[src/rtl/spl_scheduler_if.sv]
// Tagged sample handshake into the SPL scheduler.
// Master offers a channel-tagged sample, slave applies back-pressure.
interface spl_scheduler_if #(
  parameter int WIDTH = 16,
  parameter int CHANS = 4
);
  localparam int CW = $clog2(CHANS);

  logic             in_valid;
  logic             in_ready;
  logic [CW-1:0]    in_chan;
  logic [WIDTH-1:0] in_data;

  modport master (
    output in_valid, in_chan, in_data,
    input  in_ready
  );

  modport slave (
    input  in_valid, in_chan, in_data,
    output in_ready
  );
endinterface

[src/rtl/spl_scheduler.sv]
// Multi-channel SPL peak-hold scheduler: one shared abs/peak/decay
// datapath time-shared across CHANS peak registers.
module spl_scheduler #(
  parameter int WIDTH     = 16,
  parameter int CHANS     = 4,
  parameter int DECAY_DIV = 4096
) (
  input  logic                     ck,
  input  logic                     rst_n,
  input  logic                     clear,
  spl_scheduler_if.slave           s_in,
  input  logic [$clog2(CHANS)-1:0] rd_chan,
  output logic [WIDTH-1:0]         rd_data,
  output logic                     decay_miss
);
  localparam int CW = $clog2(CHANS);
  localparam int PW = $clog2(DECAY_DIV);

  typedef enum logic [1:0] {
    IDLE, MAG, UPD, DECAY
  } state_t;

  state_t           r_state;
  state_t           w_next;
  logic             r_en;
  logic [CW-1:0]    r_chan;
  logic [CW-1:0]    r_idx;
  logic [WIDTH-1:0] r_data;
  logic [WIDTH-1:0] r_mag;
  logic [WIDTH-1:0] r_peak [CHANS];
  logic [WIDTH-1:0] r_rd;
  logic [PW-1:0]    r_pre;
  logic             r_pend;
  logic             r_miss;

  logic w_xfer;
  logic w_start;
  logic w_upd;
  logic w_dec;
  logic w_last;
  logic w_done;
  logic w_tick;

  assign w_xfer  = s_in.in_valid && s_in.in_ready;
  assign w_start = (r_state == IDLE) && !clear
                   && !w_xfer && r_pend;
  assign w_last  = (r_idx == CW'(CHANS - 1));
  assign w_done  = w_dec && w_last;
  assign w_tick  = (r_pre == PW'(DECAY_DIV - 1));

  assign rd_data    = r_rd;
  assign decay_miss = r_miss;

  always_ff @(posedge ck or negedge rst_n) begin
    if (!rst_n) r_state <= IDLE;
    else        r_state <= w_next;
  end

  always_comb begin
    w_next = r_state;
    if (clear) begin
      w_next = IDLE;
    end else begin
      unique case (r_state)
        IDLE: begin
          if (w_xfer)       w_next = MAG;
          else if (w_start) w_next = DECAY;
        end
        MAG:   w_next = UPD;
        UPD:   w_next = IDLE;
        DECAY: if (w_last) w_next = IDLE;
        default: w_next = IDLE;
      endcase
    end
  end

  // r_en keeps in_ready low until the first edge after reset release
  always_comb begin
    s_in.in_ready = 1'b0;
    w_upd         = 1'b0;
    w_dec         = 1'b0;
    unique case (r_state)
      IDLE:  s_in.in_ready = r_en && !clear;
      UPD:   w_upd = !clear;
      DECAY: w_dec = !clear;
      default: ;
    endcase
  end

  always_ff @(posedge ck or negedge rst_n) begin
    if (!rst_n) begin
      r_en   <= 1'b0;
      r_chan <= '0;
      r_data <= '0;
      r_mag  <= '0;
      r_idx  <= '0;
      for (int i = 0; i < CHANS; i++) r_peak[i] <= '0;
    end else begin
      r_en <= 1'b1;
      if (clear) begin
        r_chan <= '0;
        r_data <= '0;
        r_mag  <= '0;
        r_idx  <= '0;
        for (int i = 0; i < CHANS; i++) r_peak[i] <= '0;
      end else begin
        if (w_xfer) begin
          r_chan <= s_in.in_chan;
          r_data <= s_in.in_data;
        end
        if (r_state == MAG)
          r_mag <= r_data[WIDTH-1] ? -r_data : r_data;
        if (w_upd && (r_mag >= r_peak[r_chan]))
          r_peak[r_chan] <= r_mag;
        if (w_start) r_idx <= '0;
        if (w_dec) begin
          if (r_peak[r_idx] != '0)
            r_peak[r_idx] <= r_peak[r_idx] - WIDTH'(1);
          r_idx <= r_idx + CW'(1);
        end
      end
    end
  end

  // A tick landing on sweep completion re-arms the pending flag
  always_ff @(posedge ck or negedge rst_n) begin
    if (!rst_n) begin
      r_pre  <= '0;
      r_pend <= 1'b0;
      r_miss <= 1'b0;
    end else begin
      r_pre <= w_tick ? '0 : r_pre + PW'(1);
      if (clear) begin
        r_pend <= 1'b0;
        r_miss <= 1'b0;
      end else begin
        if (w_tick)      r_pend <= 1'b1;
        else if (w_done) r_pend <= 1'b0;
        if (w_tick && r_pend && !w_done) r_miss <= 1'b1;
      end
    end
  end

  always_ff @(posedge ck or negedge rst_n) begin
    if (!rst_n) r_rd <= '0;
    else        r_rd <= r_peak[rd_chan];
  end
endmodule

[src/flat_wrapper.sv]
// flat-port wrapper written by rule: the top's interface ports become plain ports
module spl_scheduler_flat 
#(
  parameter int WIDTH     = 16,
  parameter int CHANS     = 4,
  parameter int DECAY_DIV = 4096
)
  (ck, rst_n, clear, rd_chan, rd_data, decay_miss, s_in_in_valid, s_in_in_chan, s_in_in_data, s_in_in_ready);
  spl_scheduler_if #(.WIDTH(WIDTH), .CHANS(CHANS)) s_in_i ();
  input  logic ck;
  input  logic rst_n;
  input  logic clear;
  input  logic [$clog2(CHANS)-1:0] rd_chan;
  output logic [WIDTH-1:0] rd_data;
  output logic decay_miss;
  input wire logic [$bits(s_in_i.in_valid)-1:0] s_in_in_valid;
  input wire logic [$bits(s_in_i.in_chan)-1:0] s_in_in_chan;
  input wire logic [$bits(s_in_i.in_data)-1:0] s_in_in_data;
  output wire logic [$bits(s_in_i.in_ready)-1:0] s_in_in_ready;
  assign s_in_i.in_valid = s_in_in_valid;
  assign s_in_i.in_chan = s_in_in_chan;
  assign s_in_i.in_data = s_in_in_data;
  assign s_in_in_ready = s_in_i.in_ready;
  spl_scheduler #(.WIDTH(WIDTH), .CHANS(CHANS), .DECAY_DIV(DECAY_DIV)) u_core (.ck(ck), .rst_n(rst_n), .clear(clear), .s_in(s_in_i), .rd_chan(rd_chan), .rd_data(rd_data), .decay_miss(decay_miss));
endmodule
[config.mk]
export PLATFORM = ihp-sg13g2
export DESIGN_NAME = spl_scheduler_flat
export DESIGN_NICKNAME = d
export VERILOG_FILES = /design/src/rtl/spl_scheduler_if.sv /design/src/rtl/spl_scheduler.sv /design/src/flat_wrapper.sv
export SDC_FILE = /design/constraint.sdc
export NUM_CORES = 1
export LEC_CHECK = 0
export BUFFER_PORTS_ARGS = -buffer_cell sg13g2_buf_2
export CAP_MARGIN = 20
export CORE_MARGIN = 30
export CORE_UTILIZATION = 55
export DETAILED_ROUTE_END_ITERATION = 12
export MAX_ROUTING_LAYER = Metal4
export PLACE_DENSITY = 0.81
export SYNTH_ARGS = -nofsm -noshare
export SYNTH_HDL_FRONTEND = slang
export SYNTH_SLANG_ARGS = --single-unit
[constraint.sdc]
create_clock -name ck -period 1.8 [get_ports ck]
set_clock_uncertainty 0.15 [all_clocks]
set_input_delay 0.09 -clock ck [delete_from_list [all_inputs] [get_ports ck]]
set_output_delay 0.09 -clock ck [all_outputs]
set_load 0.02 [all_outputs]
==> tab_implementation.tex, run 1 <==
\begin{tabular}{lr}
\hline
Metric & Value \\
\hline
\multicolumn{2}{l}{\textbf{Detailed routing}} \\
Drt drc & 0 \\
TritonRoute pass-1 iters & 5 \\
Final routed wirelength across all metal layers & 33400 um \\
Vias per cell & 6.76 \\
Routed Antenna Nets & 0 \\
WL/cell & 31.3 um \\
Count of vias placed by the detailed router & 7202 \\
Iter 0 DRT Violations & 543 \\
\multicolumn{2}{l}{\textbf{Finish}} \\
Share of layout cells above drive strength 1 & 17.8\% \\
Synth-to-Final Area Change & 27.5\% \\
Antenna diode count & 0 \\
Layout Nets & 1087 \\
Post-route insts no fill & 1066 \\
\multicolumn{2}{l}{\textbf{Clock network}} \\
Number of buffers between clock root and the deepest sink & 3 \\
CTS tree & done \\
Clock transition at path regs & 0.02 ns \\
CTS buffer count & 49 \\
CTS Sinks & 133 \\
Total number of H-tree levels & 5 \\
Source-to-sink clock delay at the later pin of the worst-skew pair & 0.38 ns \\
Library cell used as clock root buffer & buf\_8 \\
\multicolumn{2}{l}{\textbf{Power and ir drop}} \\
Internal power consumption & 6910 uW \\
Sequential cell fraction of total power & 49.3\% \\
Psw & 1320 uW \\
Static leakage & 0.654 uW \\
Part of the power in combinational logic & 5.4\% \\
Power, Total & 8230 uW \\
Total power divided by cell area & 442 nW/um2 \\
Relative contribution of the clock network to total power & 45.3\% \\
Sw frac & 16.1\% \\
Worst vdd rail ir drop & 4.69 mV \\
\multicolumn{2}{l}{\textbf{Floorplan}} \\
Number of well-tap cells placed & 0 \\
Die H & 223 um \\
Die extent in x & 223 um \\
Area inside the core boundary & 26400 um2 \\
Full die area & 49800 um2 \\
Starting Density & 55.3\% \\
Cell row count & 43 \\
Count of boundary I/O pins & 42 \\
\multicolumn{2}{l}{\textbf{Yosys}} \\
Syn. warnings & 1 \\
Sequential cell area fraction in the yosys report & 44.5\% \\
Cell type with the largest total area after synthesis & dfrbpq\_1 \\
Largest cells by area after synthesis & dfrbpq\_1, mux4\_1, mux2\_1 \\
Commonest cells post-synth & dfrbpq\_1, nand2\_1, o21ai\_1, mux2\_1, nor2\_1 \\
Synthesized instance count & 787 \\
Seq cells post-synth & 133 \\
Most instantiated library cell after synthesis & dfrbpq\_1 \\
Net count of the mapped netlist & 811 \\
Share of the synthesized area in the top cell type & 44.5\% \\
Count of cell types in the netlist & 35 \\
Area of the mapped netlist & 14600 um2 \\
Most frequently used flop master after synthesis & dfrbpq\_1 \\
Post-Synthesis Mean Instance Area & 18.6 um2 \\
\multicolumn{2}{l}{\textbf{Place}} \\
Cell Count Post-Placement & 970 \\
Last weighted congestion value of the routability-driven placer & 0.631 \\
Buffers added on ports & 41 \\
Estimated wirelength of the detail-placed design & 24000 um \\
\multicolumn{2}{l}{\textbf{Setup path}} \\
Required arrival time at the worst endpoint & 1.88 ns \\
Worst Path Class, Setup & reg -> reg \\
Type of element launching the critical path & register \\
Arrival @ worst endpoint & 2.16 ns \\
Minimum setup slack among reg-to-reg paths & -0.29 ns \\
Maximum fanout count along the critical path & 7 \\
Critical Path End Type & register \\
Number of cells traversed by the worst register-to-register path & 14 \\
\multicolumn{2}{l}{\textbf{GRT}} \\
Global-route total usage across every layer & 12.3\% \\
Number of global-route vias before repair & 7158 \\
Initial antenna violation count & 0 \\
Global-route wire length before repair & 50300 um \\
Maximum number of pins on one net before global-route repair & 17 \\
Overflow left after global routing & 0 \\
\multicolumn{2}{l}{\textbf{Timing}} \\
Fin crit share & 116\% \\
Slew of the pin with the lowest slew margin & 0.394 ns \\
Number of max-fanout violations in the final report & 1 \\
Final Worst Setup Slack & -0.288 ns \\
Worst hold slack & 0.103 ns \\
Maximum clock frequency & 479 MHz \\
Count of final setup violators & 64 \\
Unrepaired setup endpoints after global routing & yes \\
Final Critical Period & 2.09 ns \\
Max\_slew headroom & 84.3\% \\
Hold Vio Cnt, Final & 0 \\
Final slew viol count & 0 \\
\multicolumn{2}{l}{\textbf{Hold path}} \\
Worst min-delay path class & in -> reg \\
Hold depth & 4 \\
\multicolumn{2}{l}{\textbf{Flow run}} \\
Total of max-cap violations & 0 \\
\multicolumn{2}{l}{\textbf{Outcome}} \\
Status & complete, but fails checks \\
Violations in the final reports & max-fanout violations, negative setup slack \\
\hline
\end{tabular}
path summary, 6_finish.rpt:
| check | from | to |
|---|---|---|
| worst min register to register | u_core.r_pre[5]$_DFF_PN0_ | u_core.r_pre[5]$_DFF_PN0_ |
| min in group asynchronous | rst_n | u_core.r_pre[0]$_DFF_PN0_ |
| worst min-delay path | s_in_in_data[2] | u_core.r_data[2]$_DFFE_PN0P_ |
| worst max-delay path | u_core.r_chan[0]$_DFFE_PN0P_ | u_core.r_peak[29]$_DFF_PN0_ |
| worst max register to register | u_core.r_chan[0]$_DFFE_PN0P_ | u_core.r_peak[29]$_DFF_PN0_ |
| max in group asynchronous | rst_n | u_core.r_peak[7]$_DFF_PN0_ |
what timing repair did:
item,4_1_cts,5_1_grt
endpoints found under the setup margin,64,70
hold endpoints to repair,42,0
hold buffers,25,0
setup buffers,15,3
gates resized for setup,34,22
pin swaps,43,8
per-stage QoR:
| stage | cell area [um2] | util (%) | setup WS [ns] | setup TNS [ns] |
|---|---|---|---|---|
| CTS | 18500 | 69.8 | -0.226 | -10.29 |
| global route | 18600 | 70.5 | -0.345 | -16.97 |
| detailed placement | 16200 | 61.1 | -0.324 | -14.30 |
| global placement | 16200 | 61.1 | -0.297 | -12.71 |
| finish | 18600 | 70.5 | -0.288 | -14.25 |
| floorplan | 14700 | - | -0.00262 | -0.0235 |
power by group through the flow:
stage | Combinational (uW) | Clock [uW] | Sequential (uW)
global placement | 377 | 0 | 4080
global route | 473 | 3900 | 4060
finish | 446 | 3730 | 4060
detailed placement | 386 | 0 | 4080
floorplan | 245 | 0 | 4080
CTS | 433 | 3750 | 4060
routing by layer:
| layer | GRT usage (%) | part of all wire (%) | up-vias | wire length, um |
|---|---|---|---|---|
| Metal1 | - | - | 3501 | - |
| Metal2 | 21.7 | 49 | 3327 | 16500 |
| Metal3 | 14.1 | 43 | 374 | 14400 |
| Metal4 | 0.553 | 7.5 | 0 | 2520 |
| Metal5 | - | 0 | - | 0 |
registers in the layout, indices dropped and copies added, names as in the netlist, 2 cells and up:
register	count
u_core.r_chan	2
u_core.r_pre	12
u_core.r_state	2
u_core.rd_data	16
u_core.r_peak	64
u_core.r_idx	2
u_core.r_data	16
u_core.r_mag	16
logic make-up after synthesis:
group,count (synthesis),synth area share (%)
compound gates,151,10.5
xor+xnor,37,3.67
buf+inv,113,6.90
flops,133,44.5
mux,104,19.5
other cells,1,0.0496
simple gates,248,14.9
area by class of cell:
cell class / instances / area, um2
clock buffer: 49 / 1500
multi-input combinational: 540 / 7240
clock inverter: 5 / 27.2
timing repair buffer: 286 / 3060
inverter: 52 / 285
tie: 1 / 7.26
fill: 1088 / 7800
sequential: 133 / 6520
worst max-delay path: stages (launching register included):
cell	delay, ns
dfrbpq_2	0.23
buf_16	0.11
buf_16	0.08
mux4_1	0.17
nand2b_1	0.13
a221oi_1	0.16
o21ai_1	0.16
buf_1	0.11
and4_1	0.08
o21ai_1	0.04
buf_2	0.14
buf_8	0.12
buf_8	0.08
or2_1	0.08
nand3_1	0.12
placed cells by master (no fill, tap or decap), drive strengths merged:
cell,instances
mux4,48
inv,57
xor2,15
or2,13
nand4,16
tiehi,1
or4,3
nor4,9
nand3,17
or3,1
a22oi,4
and4,4
nor2,60
mux2,56
a21o,32
and2,4
nor2b,16
dfrbpq,133
nand3b,2
o21ai,68
nand2b,9
nand2,71
a21oi,39
nor3,20
xnor2,22
buf,310
and3,3
a221oi,8
dlygate4sd3,25
Note: power is estimated with default switching activity, not from simulation.
==> run 2: changes to the inputs <==
--- a/config.mk
+++ b/config.mk
@@ -12,6 +12,7 @@
 export DETAILED_ROUTE_END_ITERATION = 12
 export MAX_ROUTING_LAYER = Metal4
 export PLACE_DENSITY = 0.81
+export RECOVER_POWER = 50
 export SYNTH_ARGS = -nofsm -noshare
 export SYNTH_HDL_FRONTEND = slang
 export SYNTH_SLANG_ARGS = --single-unit
==> tab_implementation.tex, run 2 (same netlist as run 1, synthesis figures left out) <==
\begin{tabular}{lr}
\hline
Metric & Value \\
\hline
\multicolumn{2}{l}{\textbf{Timing}} \\
Unrepaired setup endpoints after global routing & yes \\
Maximum clock frequency & 480 MHz \\
Final slew viol count & 0 \\
Worst hold slack & 0.104 ns \\
Max\_slew headroom & 82.2\% \\
Number of max-fanout violations in the final report & 1 \\
Final Critical Period & 2.09 ns \\
Final Worst Setup Slack & -0.285 ns \\
Fin crit share & 116\% \\
Count of final setup violators & 64 \\
Slew of the pin with the lowest slew margin & 0.445 ns \\
Hold Vio Cnt, Final & 0 \\
\multicolumn{2}{l}{\textbf{Place}} \\
Estimated wirelength of the detail-placed design & 24000 um \\
Buffers added on ports & 41 \\
Cell Count Post-Placement & 970 \\
Worst slack, placed & -0.324 ns \\
Last weighted congestion value of the routability-driven placer & 0.631 \\
\multicolumn{2}{l}{\textbf{Hold path}} \\
Worst min-delay path class & in -> reg \\
\multicolumn{2}{l}{\textbf{Clock network}} \\
Source-to-sink clock delay at the later pin of the worst-skew pair & 0.38 ns \\
Number of buffers between clock root and the deepest sink & 3 \\
Library cell used as clock root buffer & buf\_8 \\
CTS buffer count & 49 \\
Clock transition at path regs & 0.02 ns \\
Total number of H-tree levels & 5 \\
CTS Sinks & 133 \\
CTS tree & done \\
\multicolumn{2}{l}{\textbf{Outcome}} \\
Violations in the final reports & max-fanout violations, negative setup slack \\
Status & complete, but fails checks \\
\multicolumn{2}{l}{\textbf{Finish}} \\
Layout Nets & 1087 \\
Post-route insts no fill & 1066 \\
Synth-to-Final Area Change & 27.2\% \\
Core occupancy in the finished layout & 70.3\% \\
Largest reg by FF count & u\_core.r\_peak \\
Most common cell after layout, fill and taps aside & buf\_1 \\
Commonest cells after routing, fill and taps aside & buf\_1, dfrbpq\_1, nand2\_1 \\
Share of layout cells above drive strength 1 & 15.7\% \\
Flip-flop count of the largest register after layout & 64 \\
Antenna diode count & 0 \\
\multicolumn{2}{l}{\textbf{Detailed routing}} \\
Final routed wirelength across all metal layers & 33400 um \\
Count of vias placed by the detailed router & 7250 \\
Drt drc & 0 \\
Vias per cell & 6.80 \\
TritonRoute pass-1 iters & 5 \\
WL/cell & 31.3 um \\
Iter 0 DRT Violations & 552 \\
Routed Antenna Nets & 0 \\
\multicolumn{2}{l}{\textbf{GRT}} \\
Maximum number of pins on one net before global-route repair & 17 \\
Initial antenna violation count & 0 \\
Overflow left after global routing & 0 \\
Number of global-route vias before repair & 7158 \\
Global-route wire length before repair & 50300 um \\
Global-route total usage across every layer & 12.3\% \\
\multicolumn{2}{l}{\textbf{Setup path}} \\
Type of element launching the critical path & register \\
Maximum fanout count along the critical path & 7 \\
Arrival @ worst endpoint & 2.16 ns \\
Stage delay of the slowest cell on the critical path & 0.25 ns \\
Worst Path Class, Setup & reg -> reg \\
CP delay by family, top & buffers and inverters \\
Buffers \& Inverters on Critical Path & 5 \\
Required arrival time at the worst endpoint & 1.88 ns \\
Critical Path End Type & register \\
List of cells traversed by the critical path & buf\_16, mux4\_1, xnor2\_1, nand3\_1, o21ai\_1, buf\_1, and4\_1, o21ai\_1, buf\_2, buf\_8, buf\_8, nand4\_1, nand3\_1 \\
Slowest-stage cell, CP & mux4\_1 \\
\multicolumn{2}{l}{\textbf{Floorplan}} \\
Starting Density & 55.3\% \\
Cell row count & 43 \\
Area inside the core boundary & 26400 um2 \\
Count of boundary I/O pins & 42 \\
Number of well-tap cells placed & 0 \\
Full die area & 49800 um2 \\
Die extent in x & 223 um \\
Die H & 223 um \\
\multicolumn{2}{l}{\textbf{Flow run}} \\
Total of max-cap violations & 0 \\
\multicolumn{2}{l}{\textbf{Power and ir drop}} \\
Worst vdd rail ir drop & 4.70 mV \\
Static leakage & 0.654 uW \\
Total power divided by cell area & 442 nW/um2 \\
Power, Total & 8230 uW \\
\hline
\end{tabular}
run 2: cell types whose count changed in the layout (fill, tap and decap cells not counted):
cell / previous run / this run
buf_1: 159 / 182
buf_2: 63 / 40
run 2: report_power, final:
group | internal, uW | switching [uW]
Sequential | 4040 | 19.2
Clock | 2640 | 1090
Combinational | 231 | 215
Total | 6910 | 1320
run 2: final timing paths:
path	start	endpoint	slack [ns]	cells past startpoint
worst min-delay path	s_in_in_data[2]	u_core.r_data[2]$_DFFE_PN0P_	0.10	4
min in group asynchronous	rst_n	u_core.r_pre[2]$_DFF_PN0_	0.36	3
worst min register to register	u_core.r_pre[7]$_DFF_PN0_	u_core.r_pre[7]$_DFF_PN0_	0.13	1
max in group asynchronous	rst_n	u_core.r_peak[19]$_DFF_PN0_	0.56	5
worst max register to register	u_core.r_chan[0]$_DFFE_PN0P_	u_core.r_peak[29]$_DFF_PN0_	-0.29	13
worst max-delay path	u_core.r_chan[0]$_DFFE_PN0P_	u_core.r_peak[29]$_DFF_PN0_	-0.29	13
run 2: through the flow:
stage / TNS (ns) / instance area, um2
final: -14.16 / 18600
after global routing: -16.97 / 18600
after CTS: -10.29 / 18500
after detailed placement: -14.30 / 16200
after global placement: -12.71 / 16200
after floorplan: -0.0235 / 14700
run 2: worst reg2reg max path, stage by stage (launching register included):
cell and delay, ns:
dfrbpq_2 0.23, buf_16 0.11, mux4_1 0.25, xnor2_1 0.09, nand3_1 0.12, o21ai_1 0.19, buf_1 0.13, and4_1 0.14
o21ai_1 0.05, buf_2 0.12, buf_8 0.11, buf_8 0.08, nand4_1 0.05, nand3_1 0.11
run 2: layout make-up:
class / instances / area [um2]
clock buffers: 49 / 1500
clock inverters: 5 / 27.2
fillers: 1098 / 7850
inverters: 52 / 285
multi-input cells: 540 / 7240
flip-flops and latches: 133 / 6520
tie cells: 1 / 7.26
repair buffers: 286 / 3020
run 2: repair_timing:
item,in CTS,in global routing
endpoints found under the setup margin,64,70
hold endpoints to repair,42,0
pin swaps,43,8
hold buffers,25,0
resized for setup,34,22
setup buffers,15,3
run 2: routing by layer:
layer	track usage [%]	wire length (um)	up-vias
Metal1	-	-	3503
Metal2	21.7	16400	3350
Metal3	14.1	14400	397
Metal4	0.553	2660	0
Metal5	-	0	-
==> run 3: changes to the inputs <==
--- a/config.mk
+++ b/config.mk
@@ -7,11 +7,12 @@
 export LEC_CHECK = 0
 export BUFFER_PORTS_ARGS = -buffer_cell sg13g2_buf_2
 export CAP_MARGIN = 20
+export CORE_ASPECT_RATIO = 2
 export CORE_MARGIN = 30
 export CORE_UTILIZATION = 55
 export DETAILED_ROUTE_END_ITERATION = 12
 export MAX_ROUTING_LAYER = Metal4
-export PLACE_DENSITY = 0.81
+export PLACE_DENSITY = 0.78
 export RECOVER_POWER = 50
 export SYNTH_ARGS = -nofsm -noshare
 export SYNTH_HDL_FRONTEND = slang
==> tab_implementation.tex, run 3 (same netlist as run 1, synthesis figures left out) <==
\begin{tabular}{lr}
\hline
Metric & Value \\
\hline
\multicolumn{2}{l}{\textbf{Timing}} \\
Final slew viol count & 0 \\
Hold Vio Cnt, Final & 0 \\
Final Critical Period & 2.17 ns \\
Number of max-fanout violations in the final report & 1 \\
Slew of the pin with the lowest slew margin & 0.305 ns \\
Max\_slew headroom & 87.8\% \\
Count of final setup violators & 64 \\
Final Worst Setup Slack & -0.372 ns \\
Unrepaired setup endpoints after global routing & yes \\
Fin crit share & 121\% \\
Maximum clock frequency & 460 MHz \\
\multicolumn{2}{l}{\textbf{GRT}} \\
Global-route wire length before repair & 55500 um \\
Initial antenna violation count & 0 \\
Global-route total usage across every layer & 13.2\% \\
Maximum number of pins on one net before global-route repair & 17 \\
Number of global-route vias before repair & 7579 \\
Overflow left after global routing & 0 \\
\multicolumn{2}{l}{\textbf{Power and ir drop}} \\
Sw frac & 16.6\% \\
Static leakage & 0.616 uW \\
Total power divided by cell area & 433 nW/um2 \\
Internal power consumption & 6910 uW \\
Part of the power in combinational logic & 5.6\% \\
Sequential cell fraction of total power & 49.0\% \\
Worst vdd rail ir drop & 8.47 mV \\
Relative contribution of the clock network to total power & 45.4\% \\
Power, Total & 8280 uW \\
Psw & 1370 uW \\
\multicolumn{2}{l}{\textbf{Setup path}} \\
Timing startpoint of the critical path & u\_core.r\_idx[0]\$\_DFFE\_PN0P\_ \\
List of cells traversed by the critical path & buf\_16, mux4\_1, nor3\_2, nand4\_1, buf\_4, nor3\_2, nand2\_2, nand4\_1, buf\_2, buf\_8, buf\_1, nor2\_1, a21o\_1 \\
Maximum fanout count along the critical path & 7 \\
Minimum setup slack among reg-to-reg paths & -0.37 ns \\
Destination of the critical timing path & u\_core.r\_peak[33]\$\_DFF\_PN0\_ \\
Startpoint of the lowest-slack register-to-register path & u\_core.r\_idx[0]\$\_DFFE\_PN0P\_ \\
CP delay by family, top & simple AND/OR/NAND/NOR gates \\
Type of element launching the critical path & register \\
Required arrival time at the worst endpoint & 1.90 ns \\
Slowest-stage cell, CP & nand4\_1 \\
Arrival @ worst endpoint & 2.27 ns \\
Crit Reg-Reg Endpoint & u\_core.r\_peak[33]\$\_DFF\_PN0\_ \\
Buffers \& Inverters on Critical Path & 5 \\
Stage delay of the slowest cell on the critical path & 0.26 ns \\
Critical Path End Type & register \\
Number of gates on the worst path with buffers counted & 13 \\
Number of cells traversed by the worst register-to-register path & 13 \\
Worst Path Class, Setup & reg -> reg \\
\multicolumn{2}{l}{\textbf{Floorplan}} \\
Number of well-tap cells placed & 0 \\
Starting Density & 56.2\% \\
Count of boundary I/O pins & 42 \\
Full die area & 50900 um2 \\
Cell row count & 60 \\
Die H & 291 um \\
Die extent in x & 175 um \\
Area inside the core boundary & 26000 um2 \\
\multicolumn{2}{l}{\textbf{Hold path}} \\
Worst min-delay path class & in -> reg \\
\multicolumn{2}{l}{\textbf{Finish}} \\
Antenna diode count & 0 \\
Commonest cells after routing, fill and taps aside & buf\_1, dfrbpq\_1, buf\_8 \\
Synth-to-Final Area Change & 30.9\% \\
Summed area of non-filler cells in the final layout & 19100 um2 \\
Largest reg by FF count & u\_core.r\_peak \\
Core occupancy in the finished layout & 73.6\% \\
Most common cell after layout, fill and taps aside & buf\_1 \\
Flip-flop count of the largest register after layout & 64 \\
Layout Nets & 1120 \\
Multi-input logic area & 7340 um2 \\
Final-layout fill cell count & 985 \\
Register area & 6520 um2 \\
Share of layout cells above drive strength 1 & 18.4\% \\
\multicolumn{2}{l}{\textbf{Detailed routing}} \\
TritonRoute pass-1 iters & 4 \\
Vias per cell & 7.12 \\
Iter 0 DRT Violations & 614 \\
Drt drc & 0 \\
WL/cell & 33.3 um \\
Final routed wirelength across all metal layers & 36600 um \\
Routed Antenna Nets & 0 \\
Count of vias placed by the detailed router & 7830 \\
\multicolumn{2}{l}{\textbf{Clock network}} \\
CTS tree & done \\
Source-to-sink clock delay at the later pin of the worst-skew pair & 0.37 ns \\
Total number of H-tree levels & 5 \\
Clock transition at path regs & 0.03 ns \\
Number of buffers between clock root and the deepest sink & 3 \\
CTS Sinks & 133 \\
CTS buffer count & 49 \\
Library cell used as clock root buffer & buf\_8 \\
\multicolumn{2}{l}{\textbf{Place}} \\
Buffers added on ports & 41 \\
Last weighted congestion value of the routability-driven placer & 0.630 \\
Estimated wirelength of the detail-placed design & 25500 um \\
Placed inst area & 16400 um2 \\
\multicolumn{2}{l}{\textbf{Outcome}} \\
Violations in the final reports & max-fanout violations, negative setup slack \\
Status & complete, but fails checks \\
\multicolumn{2}{l}{\textbf{Flow run}} \\
Total of max-cap violations & 0 \\
\hline
\end{tabular}
==> run 3: changes by cell type in the layout (fill, tap and decap cells not counted), sizes merged <==
cell,change
dlygate4sd3,+3
buf,+30
==> run 3: layer usage <==
layer | GRT usage (%) | wire length (um)
Metal5 | - | 0
Metal4 | 2.31 | 4820
Metal3 | 11.5 | 12700
Metal2 | 26.2 | 19100
==> run 3: final cells by class <==
class / count / area share (%)
Clock inverter: 5 / 0.142
Sequential cell: 133 / 34.0
Tie cell: 1 / 0.0379
Timing Repair Buffer: 319 / 18.1
Inverter: 52 / 1.49
Multi-Input combinational cell: 540 / 38.3
Clock buffer: 49 / 7.86
==> run 3: tightest hold or removal path, stage by stage <==
cell	delay [ns]
dlygate4sd3_1	0.36
buf_2	0.07
nand2_1	0.03
o21ai_1	0.04
==> run 3: power by group through the flow <==
| stage | clock [uW] | sequential (uW) | combinational [uW] |
|---|---|---|---|
| after floorplan | 0 | 4080 | 245 |
| after global placement | 0 | 4080 | 393 |
| after detailed placement | 0 | 4090 | 407 |
| after CTS | 3760 | 4060 | 452 |
| after global routing | 3910 | 4060 | 494 |
| final | 3760 | 4060 | 465 |
==> run 3: worst min-delay path by stage <==
stage | start | end | slack, ns | cells after the start
after floorplan | rst_n | u_core.decay_miss$_DFFE_PN0P_ | 0.04 | 0
after global placement | s_in_in_data[10] | u_core.r_data[10]$_DFFE_PN0P_ | 0.10 | 3
after detailed placement | s_in_in_data[4] | u_core.r_data[4]$_DFFE_PN0P_ | 0.11 | 3
after CTS | s_in_in_data[4] | u_core.r_data[4]$_DFFE_PN0P_ | 0.1 | 4
after global routing | s_in_in_data[15] | u_core.r_data[15]$_DFFE_PN0P_ | 0.1 | 4
final | s_in_in_data[14] | u_core.r_data[14]$_DFFE_PN0P_ | 0.12 | 4
==> run 3: per-stage QoR <==
step / setup slack, ns / TNS (ns) / hold slack, ns / std cells
finish: -0.372 / -18.87 / 0.115 / 1099
global route: -0.424 / -21.55 / 0.0981 / 1099
floorplan: -0.00262 / -0.0235 / 0.0356 / 787
global placement: -0.472 / -23.31 / 0.102 / 992
detailed placement: -0.497 / -24.55 / 0.108 / 992
CTS: -0.291 / -15.58 / 0.0955 / 1091
==> run 3: repair_timing <==
item	in CTS	in global routing
hold endpoints to repair	39	0
resized for setup	62	35
setup endpoints to repair	64	71
setup buffers	19	9
pin swaps	40	28
hold buffers	28	0
